**src/rtl/mem_pkg.sv**
```systemverilog
// Shared encodings for the MEM-stage load/store unit: request opcodes,
// FSM states and the data-memory access type.
package mem_pkg;

  typedef enum logic [2:0] {
    OP_LW  = 3'b000,
    OP_LH  = 3'b001,
    OP_LHU = 3'b010,
    OP_LB  = 3'b011,
    OP_LBU = 3'b100,
    OP_SW  = 3'b101,
    OP_SH  = 3'b110,
    OP_SB  = 3'b111
  } op_e;

  typedef enum logic {
    ST_IDLE   = 1'b0,
    ST_RMW_WR = 1'b1
  } state_e;

  localparam logic [1:0] DMEM_TYPE_WORD = 2'b00;

  function automatic logic is_load(op_e op);
    return (op == OP_LW) || (op == OP_LH) || (op == OP_LHU) ||
           (op == OP_LB) || (op == OP_LBU);
  endfunction

endpackage

```
**src/rtl/mem_access_unit_lane_align.sv**
```systemverilog
// Little-endian lane logic: load extract/extend and sub-word store merge.
// Purely combinational; used by both the load path and the RMW path.
module lane_align
  import mem_pkg::*;
(
  input  op_e         i_op,
  input  logic [1:0]  i_lane,
  input  logic [31:0] i_rdata,
  input  logic [31:0] i_wdata,
  output logic [31:0] o_load_data,
  output logic [31:0] o_merge_data
);

  logic [7:0]  w_byte;
  logic [15:0] w_half;

  assign w_byte = i_rdata[8*i_lane +: 8];
  assign w_half = i_lane[1] ? i_rdata[31:16] : i_rdata[15:0];

  always_comb begin
    o_load_data = i_rdata;
    case (i_op)
      OP_LH:   o_load_data = {{16{w_half[15]}}, w_half};
      OP_LHU:  o_load_data = {16'h0000, w_half};
      OP_LB:   o_load_data = {{24{w_byte[7]}}, w_byte};
      OP_LBU:  o_load_data = {24'h000000, w_byte};
      default: o_load_data = i_rdata;
    endcase
  end

  // Each byte lane takes store data only if the SB/SH targets it.
  for (genvar k = 0; k < 4; k++) begin : g_lane
    localparam logic [1:0] LANE = 2'(k);
    logic w_sel;
    assign w_sel = ((i_op == OP_SB) && (i_lane == LANE)) ||
                   ((i_op == OP_SH) && (i_lane[1] == LANE[1]));
    assign o_merge_data[8*k +: 8] = !w_sel ? i_rdata[8*k +: 8] :
                                    (i_op == OP_SB) ? i_wdata[7:0] :
                                    i_wdata[8*(k%2) +: 8];
  end

endmodule

```
**src/rtl/mem_access_unit.sv**
```systemverilog
// MEM-stage load/store unit in front of a word-addressed data memory.
// Sub-word stores run as a two-cycle read-modify-write with a one-cycle stall.
module mem_access_unit
  import mem_pkg::*;
#(
  parameter int          DMEM_WORDS = 2048,
  parameter logic [31:0] BASE_ADDR  = 32'h0000_0000
) (
  input  logic        i_clk,
  input  logic        i_rst_n,
  input  logic        i_req_valid,
  input  logic [2:0]  i_req_op,
  input  logic [31:0] i_req_addr,
  input  logic [31:0] i_req_wdata,
  input  logic [4:0]  i_req_rd,
  output logic        o_stall,
  output logic        o_resp_valid,
  output logic [4:0]  o_resp_rd,
  output logic [31:0] o_resp_data,
  output logic        o_fault,
  output logic [31:0] o_bad_addr,
  output logic        o_dmem_ena,
  output logic        o_dmem_wena,
  output logic [31:0] o_dmem_addr,
  output logic [1:0]  o_dmem_type,
  output logic [31:0] o_dmem_wdata,
  input  logic [31:0] i_dmem_rdata
);

  state_e      r_state, w_next;
  logic [31:0] r_merge_q, r_addr_q;
  logic        r_resp_valid, r_fault;
  logic [4:0]  r_resp_rd;
  logic [31:0] r_resp_data, r_bad_addr;

  op_e         w_op;
  logic [31:0] w_widx, w_load_data, w_merge_data;
  logic        w_misalign, w_oob, w_fault, w_accept, w_load, w_sub_store;

  assign w_op   = op_e'(i_req_op);
  assign w_widx = (i_req_addr - BASE_ADDR) >> 2;
  assign w_oob  = (i_req_addr < BASE_ADDR) || (w_widx >= 32'(DMEM_WORDS));

  always_comb begin
    w_misalign = 1'b0;
    case (w_op)
      OP_LW, OP_SW:         w_misalign = (i_req_addr[1:0] != 2'b00);
      OP_LH, OP_LHU, OP_SH: w_misalign = i_req_addr[0];
      default:              w_misalign = 1'b0;
    endcase
  end

  assign w_fault     = i_req_valid && (r_state == ST_IDLE) && (w_misalign || w_oob);
  assign w_accept    = i_req_valid && (r_state == ST_IDLE) && !w_misalign && !w_oob;
  assign w_load      = w_accept && is_load(w_op);
  assign w_sub_store = w_accept && ((w_op == OP_SB) || (w_op == OP_SH));

  lane_align u_lane_align (
    .i_op         (w_op),
    .i_lane       (i_req_addr[1:0]),
    .i_rdata      (i_dmem_rdata),
    .i_wdata      (i_req_wdata),
    .o_load_data  (w_load_data),
    .o_merge_data (w_merge_data)
  );

  always_comb begin
    w_next       = r_state;
    o_stall      = 1'b0;
    o_dmem_ena   = 1'b0;
    o_dmem_wena  = 1'b0;
    o_dmem_addr  = w_widx;
    o_dmem_wdata = i_req_wdata;
    o_dmem_type  = DMEM_TYPE_WORD;
    // Reset gates every memory strobe so an in-flight RMW write is dropped.
    if (i_rst_n) begin
      case (r_state)
        ST_IDLE: begin
          if (w_accept) begin
            o_dmem_ena  = 1'b1;
            o_dmem_wena = (w_op == OP_SW);
            if (w_sub_store) begin
              o_stall = 1'b1;
              w_next  = ST_RMW_WR;
            end
          end
        end
        ST_RMW_WR: begin
          o_dmem_ena   = 1'b1;
          o_dmem_wena  = 1'b1;
          o_dmem_addr  = r_addr_q;
          o_dmem_wdata = r_merge_q;
          w_next       = ST_IDLE;
        end
        default: w_next = ST_IDLE;
      endcase
    end
  end

  always_ff @(posedge i_clk) begin
    if (!i_rst_n) begin
      r_state      <= ST_IDLE;
      r_resp_valid <= 1'b0;
      r_resp_rd    <= '0;
      r_resp_data  <= '0;
      r_fault      <= 1'b0;
      r_bad_addr   <= '0;
      r_merge_q    <= '0;
      r_addr_q     <= '0;
    end else begin
      r_state      <= w_next;
      r_resp_valid <= w_load;
      r_fault      <= w_fault;
      if (w_load) begin
        r_resp_rd   <= i_req_rd;
        r_resp_data <= w_load_data;
      end
      if (w_fault) r_bad_addr <= i_req_addr;
      if (w_sub_store) begin
        r_merge_q <= w_merge_data;
        r_addr_q  <= w_widx;
      end
    end
  end

  assign o_resp_valid = r_resp_valid;
  assign o_resp_rd    = r_resp_rd;
  assign o_resp_data  = r_resp_data;
  assign o_fault      = r_fault;
  assign o_bad_addr   = r_bad_addr;

endmodule
```
**config.mk**
```make
export PLATFORM = ihp-sg13g2
export DESIGN_NAME = mem_access_unit
export DESIGN_NICKNAME = d
export VERILOG_FILES = /design/src/rtl/mem_pkg.sv /design/src/rtl/mem_access_unit_lane_align.sv /design/src/rtl/mem_access_unit.sv
export SDC_FILE = /design/constraint.sdc
export NUM_CORES = 1
export LEC_CHECK = 0
export ABC_AREA = 1
export BUFFER_PORTS_ARGS = -buffer_cell sg13g2_buf_2
export CELL_PAD_IN_SITES_DETAIL_PLACEMENT = 1
export CELL_PAD_IN_SITES_GLOBAL_PLACEMENT = 1
export CORE_MARGIN = 20
export CORE_UTILIZATION = 35
export DETAILED_ROUTE_END_ITERATION = 6
export PLACE_DENSITY_LB_ADDON = 0.1
export SLEW_MARGIN = 0
export SYNTH_ARGS = -nofsm -noshare
export SYNTH_HDL_FRONTEND = slang
export SYNTH_SLANG_ARGS = --single-unit
export TNS_END_PERCENT = 20
```
**constraint.sdc**
```tcl
create_clock -name i_clk -period 1.3 [get_ports i_clk]
set_input_delay 0.13 -clock i_clk [delete_from_list [all_inputs] [get_ports i_clk]]
set_output_delay 0.13 -clock i_clk [all_outputs]
set_load 0.1 [all_outputs]
```
# Word-level counts from Yosys, hierarchy flattened
# Index checks and enable logic that the tools add are counted.
[op_classes] n_lt_le_gt_ge=1 eq_ne=10 n_shift=1 n_mux=23 bitwise=2 reduce_logical=29
[op_table] cell="32-bit case mux with 4 select lines" n=1
[op_table] cell="32-bit 2-to-1 mux" n=2
[op_table] cell="30-bit 2-to-1 mux" n=2
[op_table] cell="8-bit 2-to-1 mux" n=5
[op_table] cell="32-bit by 6-bit indexed part select with 8-bit output" n=1
[op_table] cell="30-bit by 12-bit greater-or-equal comparator with 1-bit output (second input constant)" n=1
[op_table] cell="16-bit 2-to-1 mux" n=1
[op_table] cell="3-bit == test (second input constant)" n=4
[op_table] cell="1-bit logical AND" n=12
[op_table] cell="1-bit logical OR" n=10
[op_table] cell="1-bit 2-to-1 mux" n=8
[op_table] cell="1-bit case mux with 2 select lines" n=4
[op_table] cell="3-bit by 2-bit == test with 1-bit output (second input constant)" n=2
[op_table] cell="2-bit == test (second input constant)" n=2
[op_table] cell="3-bit by 1-bit == test with 1-bit output (second input constant)" n=1
[op_table] cell="3-bit logical NOT" n=1
[op_table] cell="3-bit OR reduction" n=1
[op_table] cell="2-bit by 1-bit == test with 1-bit output (second input constant)" n=1
[op_table] cell="1-bit logical NOT" n=2
[op_table] cell="2-bit logical NOT" n=1
[op_table] cell="1-bit NOT" n=2
[op_table] cell="2-bit nonzero test" n=1
[op_table] cell="2-bit OR reduction" n=1
[word_totals] regBits=134 in_bits=107 out_inout_bits=140

# Logic depth before layout (Yosys ltp)
# Gate-level depths: netlist of run 1.
[logic_depth] ltp_word=11 ltp_mapped=14

# Modules after synthesis
# From an unflattened synthesis of run 1, not the netlist that was laid out.
[hier_totals] cells_unflattened=1243 area_unflattened_um2=16835.8
[modules_own_cells] mod="mem_access_unit" instances=1 cells_each=989 area_per_inst_um2=14535.2 seq_area_each_um2=6564.5
[modules_own_cells] mod="lane_align" instances=1 cells_each=254 area_per_inst_um2=2300.7 seq_area_each_um2=0.0

# Worst setup path before layout of run 1
# OpenSTA, ideal clock, no wires.
[synth_timing] kind="input -> output" startpoint="input port i_req_op[1]" endpoint="output port o_dmem_wena" arrival_ns=1.487 setup_slack_ns=-0.317 path_stages=12 path_buffers=2 path_cell_list="buf_8 inv_4 nand3_1 nand2_2 nand2_2 nand2_2 nor2_2 buf_8 nand2_2 nor2_1 inv_1 o21ai_1"
[synth_via] elab_chain_cells=9
[synth_lines] element="start: declaration" line_no="mem_access_unit.sv:12" text="input logic [2:0] i_req_op,"
[synth_lines] element="3-bit by 1-bit == test with 1-bit output (tied with other cells)" line_no="mem_access_unit.sv:46" text="case (w_op)"
[synth_lines] element="3-bit OR reduction / 2-bit OR reduction (equally long branches)" line_no="mem_access_unit.sv:46"
[synth_lines] element="1-bit case mux with 2 select lines" line_no="mem_access_unit.sv:46"
[synth_lines] element="1-bit logical NOT" line_no="mem_access_unit.sv:54" text="assign w_accept = i_req_valid && (r_state == ST_IDLE) && !w_misalign && !w_oob;"
[synth_lines] element="1-bit logical AND (2 in series)" line_no="mem_access_unit.sv:54"
[synth_lines] element="1-bit 2-to-1 mux *" line_no="mem_access_unit.sv:79" text="if (w_accept) begin"
[synth_lines] element="1-bit case mux with 2 select lines *" line_no="mem_access_unit.sv:77" text="case (r_state)"
[synth_lines] element="1-bit 2-to-1 mux *" line_no="mem_access_unit.sv:76" text="if (i_rst_n) begin"
[synth_lines] element="end: declaration" line_no="mem_access_unit.sv:23" text="output logic o_dmem_wena,"
# Mark *: on every way between the ends. The rest lies on a longest branch, timed or not.

# Worst setup path after layout of run 1
[layout_timing] startpoint="register r_state" endpoint="output port o_dmem_wdata[19]"
[layout_via] elab_chain_cells=2
[layout_lines] element="start: declaration" line_no="mem_access_unit.sv:30" text="state_e r_state, w_next;"
[layout_lines] element="start signal: assignment" line_no="mem_access_unit.sv:111" text="r_state <= w_next;"
[layout_lines] element="32-bit 2-to-1 mux" line_no="mem_access_unit.sv:77"
[layout_lines] element="32-bit 2-to-1 mux" line_no="mem_access_unit.sv:76"
[layout_lines] element="end: declaration" line_no="mem_access_unit.sv:26" text="output logic [31:0] o_dmem_wdata,"
# No other way between the ends.

==> summary.md, run 1 <==
| Metric | Value |
|---|---|
| Post-synth top cells | 229 x nand2_1, 179 x nor2_1, 134 x dfrbpq_1 |
| Critical Path AT | 1240 ps |
| CP Class | reg -> out |
| Minimum clock period | 1370 ps |
| H-tree Lvls | 5 |
| Critical Path Source Type | flip-flop |
| Clock Power Share | 41.0% |
| TritonCTS clock tree | done |
| Final setup TNS | -2130 ps |
| P per Cell Area | 543 nW/um^2 |
| Worst Clk Skew | 13.6 ps |
| Switch share | 22.2% |
| Status | complete, but fails checks |
| CTS buffer count | 49 |
| Routability cong. | 0.534 |
| Reg-to-reg slack, setup | 200 ps |
| Largest net degree at the start of global routing | 17 |
| MaxCap Viol Count | 0 |
| # clock sinks | 134 |
| Hold_ws | 34.5 ps |
| Setup violations, final | 46 |
| Top area cells in the synthesized netlist | dfrbpq_1 42%, nand2_1 11%, nor2_1 8.3% |
| Antenna cells | 0 |
| DRT iter0 DRCs | 292 |
| CP Max Fanout | 8 |
| Syn_area_per_cell | 13.9 sq um |
| RSZ-0062 raised after global routing | yes |
| Routed WL per cell | 27.6 um |
| Worst endpoint required time | 1170 ps |
| CTS Buffer Depth | 3 |
| Row Count | 55 |
| Synth warnings | 1 |
| Sequential element share of the synthesized area | 42.2% |
| Peak supply drop | 14.2 mV |
| Worst slack, placed | -437 ps |
| Failing checks | max-fanout violations, negative setup slack |
| Final net count | 1,773 |
| Layout cell share with drive strength beyond 1 | 32.5% |
| Final wirelength | 46,100 um |
| Yosys cell types | 27 |
| Combinational Power Share | 15.1% |
| DIE WIDTH | 251 um |
| Most frequent cell after synthesis | nand2_1 |
| Post-route DRC | 0 |
| First-pass GRT wire length | 68,000 um |
| Initial antenna violation count | 0 |
| Hpwl dp | 37,800 um |
| Sw Pwr | 2.87 mW |
| Synth top area share | 42.2% |
| Vias in the first global route | 9,381 |
| CORE AREA | 43,800 sq um |
| Post-Syn Area | 15,600 sq um |
| CP Capture Type | output port |
| Final hold violation count | 0 |
| Worst slew margin | 90.3% |
| Tcrit/Tclk final | 106% |
| Die height | 251 um |
| Synth Flop Type | dfrbpq_1 |
| Die ar. | 63,000 sq um |
| Well Taps | 0 |
| Initial core utilization | 35.5% |
| DRT Pass-1 Iters | 4 |
| Clk pin slew, worst setup/hold paths | 20 ps |
| Pins over their fanout limit | 1 |
| GRT Residual Overflow | 0 |
| Post-synthesis register bit count | 134 |
| Io pins | 247 |
| Setup WS post-layout | -73.1 ps |
| Pleak | 1310 nW |
| Sequential Power Share | 43.9% |
| GR Util All Layers | 9.62% |
| Syn Inst Count | 1,124 |
| ANT nets after route | 0 |
| Via count | 8,503 |
| Clock latency on the worst-skew pair | 380 ps |
| Count of buffers from port buffering | 242 |
| Internal power | 10.1 mW |
| Min-delay worst type | in -> reg |
| Slew @ Worst Pin | 244 ps |
| FMAX | 728 MHz |
| Slew Limit Fails | 0 |
| CTS root buf | buf_8 |
| P&R area growth vs syn | 53.0% |
| Finished Core Util | 54.4% |
| Synth area leader | dfrbpq_1 |
| Vias per inst | 5.09 |
## flip-flops by register name, summed over array words and instances (netlist names)
name	count
o_bad_addr	32
o_resp_data	32
r_merge_q	32
r_addr_q	30
o_resp_rd	5
o_fault	1
o_resp_valid	1
r_state	1
## logic make-up (layout without fill, tap and decap cells)
| kind of cell | after synthesis | count (layout) | synth area share (%) |
|---|---|---|---|
| and+or+nand+nor | 673 | 673 | 36.5 |
| muxes | 24 | 24 | 2.80 |
| other | 2 | 138 | 0.0932 |
| buffers and inverters | 187 | 597 | 12.3 |
| AOI/OAI and AO/OA | 104 | 104 | 6.20 |
| DFF | 134 | 134 | 42.2 |
## final timing paths
path	startpoint	to	cells after the start
worst max register to register	r_state	r_merge_q[26]	7
worst min-delay path	i_req_addr[29]	o_bad_addr[29]	4
worst min register to register	r_addr_q[14]	r_addr_q[14]	2
worst max-delay path	r_state	o_dmem_wdata[19]	6
## critical path, cell delays in order, from the launching register on
cell,delay [ps]
dfrbpq_2,190
nand2_2,50
buf_4,120
buf_8,80
buf_4,120
mux2_1,210
buf_16,110
## per-stage QoR
step / power (mW) / cells / cell area [sq um]
floorplan: 6.82 / 1260 / 16600
global placement: 7.63 / 1596 / 21700
detailed placement: 7.64 / 1598 / 21700
CTS: 13.0 / 1667 / 23700
global route: 13.3 / 1670 / 23800
finish: 12.9 / 1670 / 23800
## final cells by class
class,instances,area [sq um]
fillers,3009,20000
flip-flops and latches,134,6570
clock inverters,6,32.7
inverters,99,584
multi-input cells,801,7240
clock buffers,49,1500
repair buffers,443,6900
tie cells,138,1000
## power by group through the flow
stage          logic, mW  clock network [mW]  registers (mW)
3_3_place_gp        1.91                   0            5.72
6_report            1.96                5.30            5.68
5_1_grt             2.08                5.57            5.68
4_1_cts             1.96                5.37            5.68
3_5_place_dp        1.92                   0            5.72
2_1_floorplan      0.879                   0            5.94
## cells in the final DEF (no fill, tap or decap), drive strengths merged
cell,synthesis,routed
nand3,11,11
nor3,55,55
a21oi,67,67
buf,88,480
tielo,1,4
dfrbpq,134,134
nand4,49,49
nand2b,1,1
tiehi,1,134
mux2,24,24
inv,99,105
nor2b,44,44
nand2,244,244
o21ai,37,37
nor2,269,269
dlygate4sd3,0,12
## routing by layer
layer,part of all wire [%],GRT usage [%],wire (um)
Metal5,0,0,0
Metal2,54,23.8,25000
Metal3,45,15.5,20600
Metal4,1.1,0.0766,500
## timing repair
action	CTS	global route
setup endpoints to repair	75	69
hold endpoints to repair	11	1
pin swaps	8	8
gates resized for setup	49	18
setup buffers	3	2
hold buffers	11	1
Power figures use the tool's default switching activity.
==> run 2: changes to the inputs <==
==> constraint.sdc (replaced) <==
create_clock -name i_clk -period 1.3 [get_ports i_clk]
set_input_delay 0.065 -clock i_clk [delete_from_list [all_inputs] [get_ports i_clk]]
set_output_delay 0.065 -clock i_clk [all_outputs]
set_load 0.1 [all_outputs]
==> run 2 against run 1 <==
The run still ends with max-fanout violations, negative setup slack unresolved. Critical path depth unchanged. Die area stayed put. First-iteration DRC count rose by 25%. Via count down 1.4%. Sequential share of layout area decreased by 0.37 points. Combinational power barely moved. Maximum frequency up 1.5%. Final cell count shrank 0.24%. Worst setup slack improved by 21 ps. Hold slack got worse by 11 ps.
==> summary.md, run 2 (synthesis gave the netlist of run 1 again) <==
| Metric | Value |
|---|---|
| CTS root buf | buf_8 |
| Filler instances | 2,954 |
| RSZ-0062 raised after global routing | yes |
| Pins over their fanout limit | 1 |
| CORE AREA | 43,800 sq um |
| Initial antenna violation count | 0 |
| Via count | 8,384 |
| CTS buffer count | 49 |
| Well Taps | 0 |
| P per Cell Area | 536 nW/um^2 |
| Post-route DRC | 0 |
| DIE WIDTH | 251 um |
| Largest net degree at the start of global routing | 17 |
| CP Max Fanout | 8 |
| CP Class | reg -> out |
| ANT nets after route | 0 |
| Fin area | 24,200 sq um |
| Final hold violation count | 0 |
| Io pins | 247 |
| Routing usage on Metal2 | 24.1% |
| Clock latency on the worst-skew pair | 370 ps |
| Die ar. | 63,000 sq um |
| Minimum clock period | 1350 ps |
| Critical Path AT | 1290 ps |
| CP Capture Type | output port |
| Failing checks | max-fanout violations, negative setup slack |
| Layout cell share with drive strength beyond 1 | 33.5% |
| CTS Buffer Depth | 3 |
| Layer with the highest usage | Metal2 |
| Vias per inst | 5.03 |
| P&R area growth vs syn | 55.1% |
| Vias in the first global route | 9,201 |
| Routability cong. | 0.527 |
| Hold_sp | i_dmem_rdata[4] |
| MaxCap Viol Count | 0 |
| First-pass GRT wire length | 67,600 um |
| Peak supply drop | 57.6 mV |
| Slew @ Worst Pin | 257 ps |
| Hpwl dp | 37,300 um |
| Setup violations, final | 25 |
| Slew Limit Fails | 0 |
| Metal4 usage | 0% |
| Min-delay worst type | in -> reg |
| GR Util All Layers | 9.55% |
| Antenna cells | 0 |
| Top cell family by delay on the critical path | buffers and inverters |
| FMAX | 740 MHz |
| Worst slew margin | 89.8% |
| Clk pin slew, worst setup/hold paths | 30 ps |
| CP max stage cell | o21ai_1 |
| TritonCTS clock tree | done |
| Hold_ws | 23.7 ps |
| Row Count | 55 |
| Routed WL per cell | 27.7 um |
| Commonest non-fill, non-tap cell in the layout | nand2_1 |
| # clock sinks | 134 |
| Critical Path Source Type | flip-flop |
| DRT Pass-1 Iters | 4 |
| H-tree Lvls | 5 |
| Crit-path cells | nand2_2 > buf_8 > buf_16 > buf_16 > o21ai_1 > buf_16 |
| Buf/Inv on CP | 4 |
| Status | complete, but fails checks |
| DRT iter0 DRCs | 364 |
| Count of buffers from port buffering | 242 |
| Multi-input gate area | 7280 sq um |
| Slowest stage delay, CP | 220 ps |
| Critical path's most frequent cell | buf_16 |
| RR Startpoint | r_state |
| Tcrit/Tclk final | 104% |
| Setup WS post-layout | -52.2 ps |
| Worst Clk Skew | 4.92 ps |
| Reg area | 6570 sq um |
| Final net count | 1,769 |
| Initial core utilization | 35.5% |
| Worst endpoint required time | 1240 ps |
| Final wirelength | 46,100 um |
| Pleak | 1300 nW |
| Most frequent cells in the layout | 225 x nand2_1, 204 x buf_2, 162 x nor2_1, 134 x tiehi, 133 x dfrbpq_1 |
| Metal3 Use GR | 15.0% |
| CP Launch Point | r_state |
| GRT Residual Overflow | 0 |
| Placed Area | 21,600 sq um |
| Die height | 251 um |
==> run 2: report_power, final <==
group | switching (mW) | total [mW] | internal, mW
registers | 0.0218 | 5.68 | 5.66
clock network | 1.63 | 5.29 | 3.66
logic | 1.22 | 1.98 | 0.763
==> run 2: through the flow <==
step           std cells  utilization [%]  power [mW]  setup TNS [ps]  worst slack, ps
2_1_floorplan       1260                -        6.82            -460             -156
3_3_place_gp        1569             49.2        7.60            -683            -48.8
3_5_place_dp        1570             49.3        7.62           -5780            -98.8
4_1_cts             1662             54.7        13.0           -1310            -71.1
5_1_grt             1666             55.1        13.3           -4020             -123
6_report            1666             55.1        12.9            -364            -52.2
==> run 2: tightest hold or removal path, delay by kind of cell <==
| family | cells | cell delay (ps) |
|---|---|---|
| buf+inv | 1 | 80 |
| simple gates | 3 | 150 |
| compound gates | 1 | 30 |
==> run 2: cell type report <==
type | instances | area share, %
Inverter | 99 | 2.42
Multi-Input combinational cell | 801 | 30.2
Sequential cell | 134 | 27.2
Tie cell | 138 | 4.15
Clock inverter | 6 | 0.135
Clock buffer | 49 | 6.23
Timing Repair Buffer | 439 | 29.7
==> run 2: final timing paths <==
kind	endpoint	slack, ps	cells past startpoint
hold reg to reg	r_addr_q[17]	280	2
setup / recovery	o_dmem_addr[11]	-50	6
setup reg to reg	r_merge_q[29]	120	9
hold / removal	o_resp_data[4]	20	5
==> run 2: what timing repair did <==
action	4_1_cts	5_1_grt
setup buffers	3	4
gates resized for setup	52	32
hold buffers	34	0
pin swaps	5	8
hold endpoints to repair	35	0
endpoints found under the setup margin	64	63
==> run 2: metal layers <==
metal	part of all wire (%)	wire, um
Metal2	55	25500
Metal3	44	20100
Metal4	1.1	504
Metal5	0	0
==> run 3: changes to the inputs <==
BUFFER_PORTS_ARGS = default   (was -buffer_cell sg13g2_buf_2)
DONT_BUFFER_PORTS = 1   (was default)
==> run 3 against run 2 <==
Sequential share of layout area grew 3.0 points. Clock skew grew 3.0 ps. The run ends with negative hold slack, max-fanout violations unresolved. Utilization shrank 5.5 points. Routed wire length shrank 0.53%. Final cell count shrank 6.3%. Sequential power is essentially flat. Clock power is essentially flat. Worst setup slack gained 75 ps. Global-route usage shrank 0.19 points.
==> summary.md, run 3 (synthesis gave the netlist of run 1 again) <==
| Metric | Value |
|---|---|
| Status | complete, but fails checks |
| Failing checks | negative hold slack, max-fanout violations |
| P&R area growth vs syn | 39.7% |
| Critical Path Source Type | flip-flop |
| Clock Power Share | 42.1% |
| Commonest non-fill, non-tap cell in the layout | nand2_1 |
| Min-delay worst type | in -> reg |
| Reg area | 6570 sq um |
| Vias per inst | 5.25 |
| CTS buffer count | 49 |
| RR Startpoint | r_state |
| DRT iter0 DRCs | 284 |
| Worst Hold Depth | 4 |
| Multi-input gate area | 7230 sq um |
| Die ar. | 63,000 sq um |
| Pins over their fanout limit | 3 |
| CP Capture Type | output port |
| CTS Buffer Depth | 3 |
| Setup WS post-layout | 22.8 ps |
| Routed WL per cell | 29.4 um |
| Row Count | 55 |
| Sw Pwr | 2.76 mW |
| Post-route DRC | 0 |
| GR Util All Layers | 9.35% |
| CP Launch Point | r_state |
| Final wirelength | 45,800 um |
| Hpwl dp | 35,300 um |
| Count of buffers from port buffering | 0 |
| RSZ-0062 raised after global routing | yes |
| Pleak | 1400 nW |
| FMAX | 783 MHz |
| Initial core utilization | 35.5% |
| Io pins | 247 |
| H-tree Lvls | 5 |
| TritonCTS clock tree | done |
| Reg-to-reg slack, setup | 70 ps |
| First-pass GRT wire length | 65,900 um |
| Routability cong. | 0.529 |
| Setup violations, final | 0 |
| Internal power | 9.84 mW |
| Well Taps | 0 |
| CTS root buf | buf_8 |
| Initial antenna violation count | 0 |
| Layout cell share with drive strength beyond 1 | 22.2% |
| ANT nets after route | 0 |
| Via count | 8,194 |
| Metal3 Wirelength | 20,600 um |
| Clock latency on the worst-skew pair | 370 ps |
| Filler instances | 3,085 |
| Metal2 WL | 24,500 um |
| Switch share | 21.9% |
| Hold endpoint | r_state |
| Slew @ Worst Pin | 819 ps |
| CP Class | reg -> out |
| Worst Clk Skew | 7.92 ps |
| Critical Path AT | 1210 ps |
| Hold_sp | i_rst_n |
| CP Max Fanout | 8 |
| Worst slack, placed | -69.6 ps |
| Die height | 251 um |
| Tcrit/Tclk final | 98.2% |
| Sequential Power Share | 45.1% |
| DRT Pass-1 Iters | 4 |
| Antenna cells | 0 |
| Combinational Power Share | 12.8% |
| Peak supply drop | 31.7 mV |
| MaxCap Viol Count | 0 |
| # clock sinks | 134 |
| Slew Limit Fails | 0 |
| Worst endpoint required time | 1240 ps |
| Final hold violation count | 3 |
| CORE AREA | 43,800 sq um |
| Largest net degree at the start of global routing | 84 |
| Worst reg2reg path endpoint | r_addr_q[9] |
| Metal4 wire len | 784 um |
| P per Cell Area | 579 nW/um^2 |
| Final net count | 1,664 |
| Vias in the first global route | 8,914 |
| Minimum clock period | 1280 ps |
| Tot Pwr | 12.6 mW |
| Hold_ws | -28.4 ps |
| DIE WIDTH | 251 um |
| FF-to-FF path depth | 6 |
| Clk pin slew, worst setup/hold paths | 20 ps |
| Most frequent cells in the layout | 226 x nand2_1, 163 x nor2_1, 134 x tiehi, 133 x dfrbpq_1, 129 x buf_1 |
| GRT Residual Overflow | 0 |
| Worst slew margin | 67.3% |
## run 3: cell count changes in the layout (fill, tap and decap cells not counted), moves of 3 or more
cell and delta:
mux2_2 -21, buf_4 -3, buf_2 -175, mux2_1 +21
buf_1 +47, dlygate4sd3_1 +35, buf_16 -65, buf_8 +55
## run 3: timing repair
| action | in CTS | in global routing |
|---|---|---|
| gates resized for setup | 46 | 45 |
| cloned | 0 | 0 |
| hold buffers | 54 | 16 |
| hold endpoints to repair | 113 | 38 |
| pin swaps | 1 | 12 |
| setup buffers | 0 | 7 |
| endpoints found under the setup margin | 63 | 65 |
## run 3: power by group through the flow
stage	logic, mW	registers, mW	clock network (mW)
after detailed placement	1.40	5.73	0
after global routing	1.73	5.68	5.58
after floorplan	0.879	5.94	0
after CTS	1.53	5.68	5.36
final	1.61	5.68	5.30
after global placement	1.40	5.73	0
## run 3: worst max-delay path by stage
stage	end	slack, ps
5_1_grt	o_dmem_wena	-70
2_1_floorplan	o_dmem_wena	-160
4_1_cts	o_dmem_addr[12]	-30
3_3_place_gp	r_merge_q[23]	-80
3_5_place_dp	r_merge_q[30]	-70
6_report	o_dmem_wdata[20]	20
## run 3: layout make-up
type	count	share of cell area, %
timing repair buffer	334	22.2
multi-input combinational	801	33.3
tie	138	4.60
clock buffer	49	6.92
inverter	99	2.69
sequential	134	30.2
clock inverter	6	0.150
## run 3: stage by stage
step	instance area (sq um)	std cells	utilization, %	TNS (ps)
final	21700	1561	49.6	0
after detailed placement	18400	1429	42.1	-779
after global placement	18400	1429	42.1	-859
after global routing	21700	1561	49.6	-1400
after floorplan	16600	1260	-	-460
after CTS	21100	1538	48.1	-153
## run 3: worst max-delay path: stages, from the launching register on
cell	delay, ps
dfrbpq_2	190
nand2_2	100
buf_8	130
buf_16	90
buf_16	80
mux2_1	150
buf_8	110
## run 3: per-layer routing
layer   track usage [%]  part of all wire [%]  vias up
Metal4           0.0696                   1.7        0
Metal3             15.5                    45       71
Metal1                -                     -     4380
Metal2             22.6                    53     3743
Metal5                0                     0        -
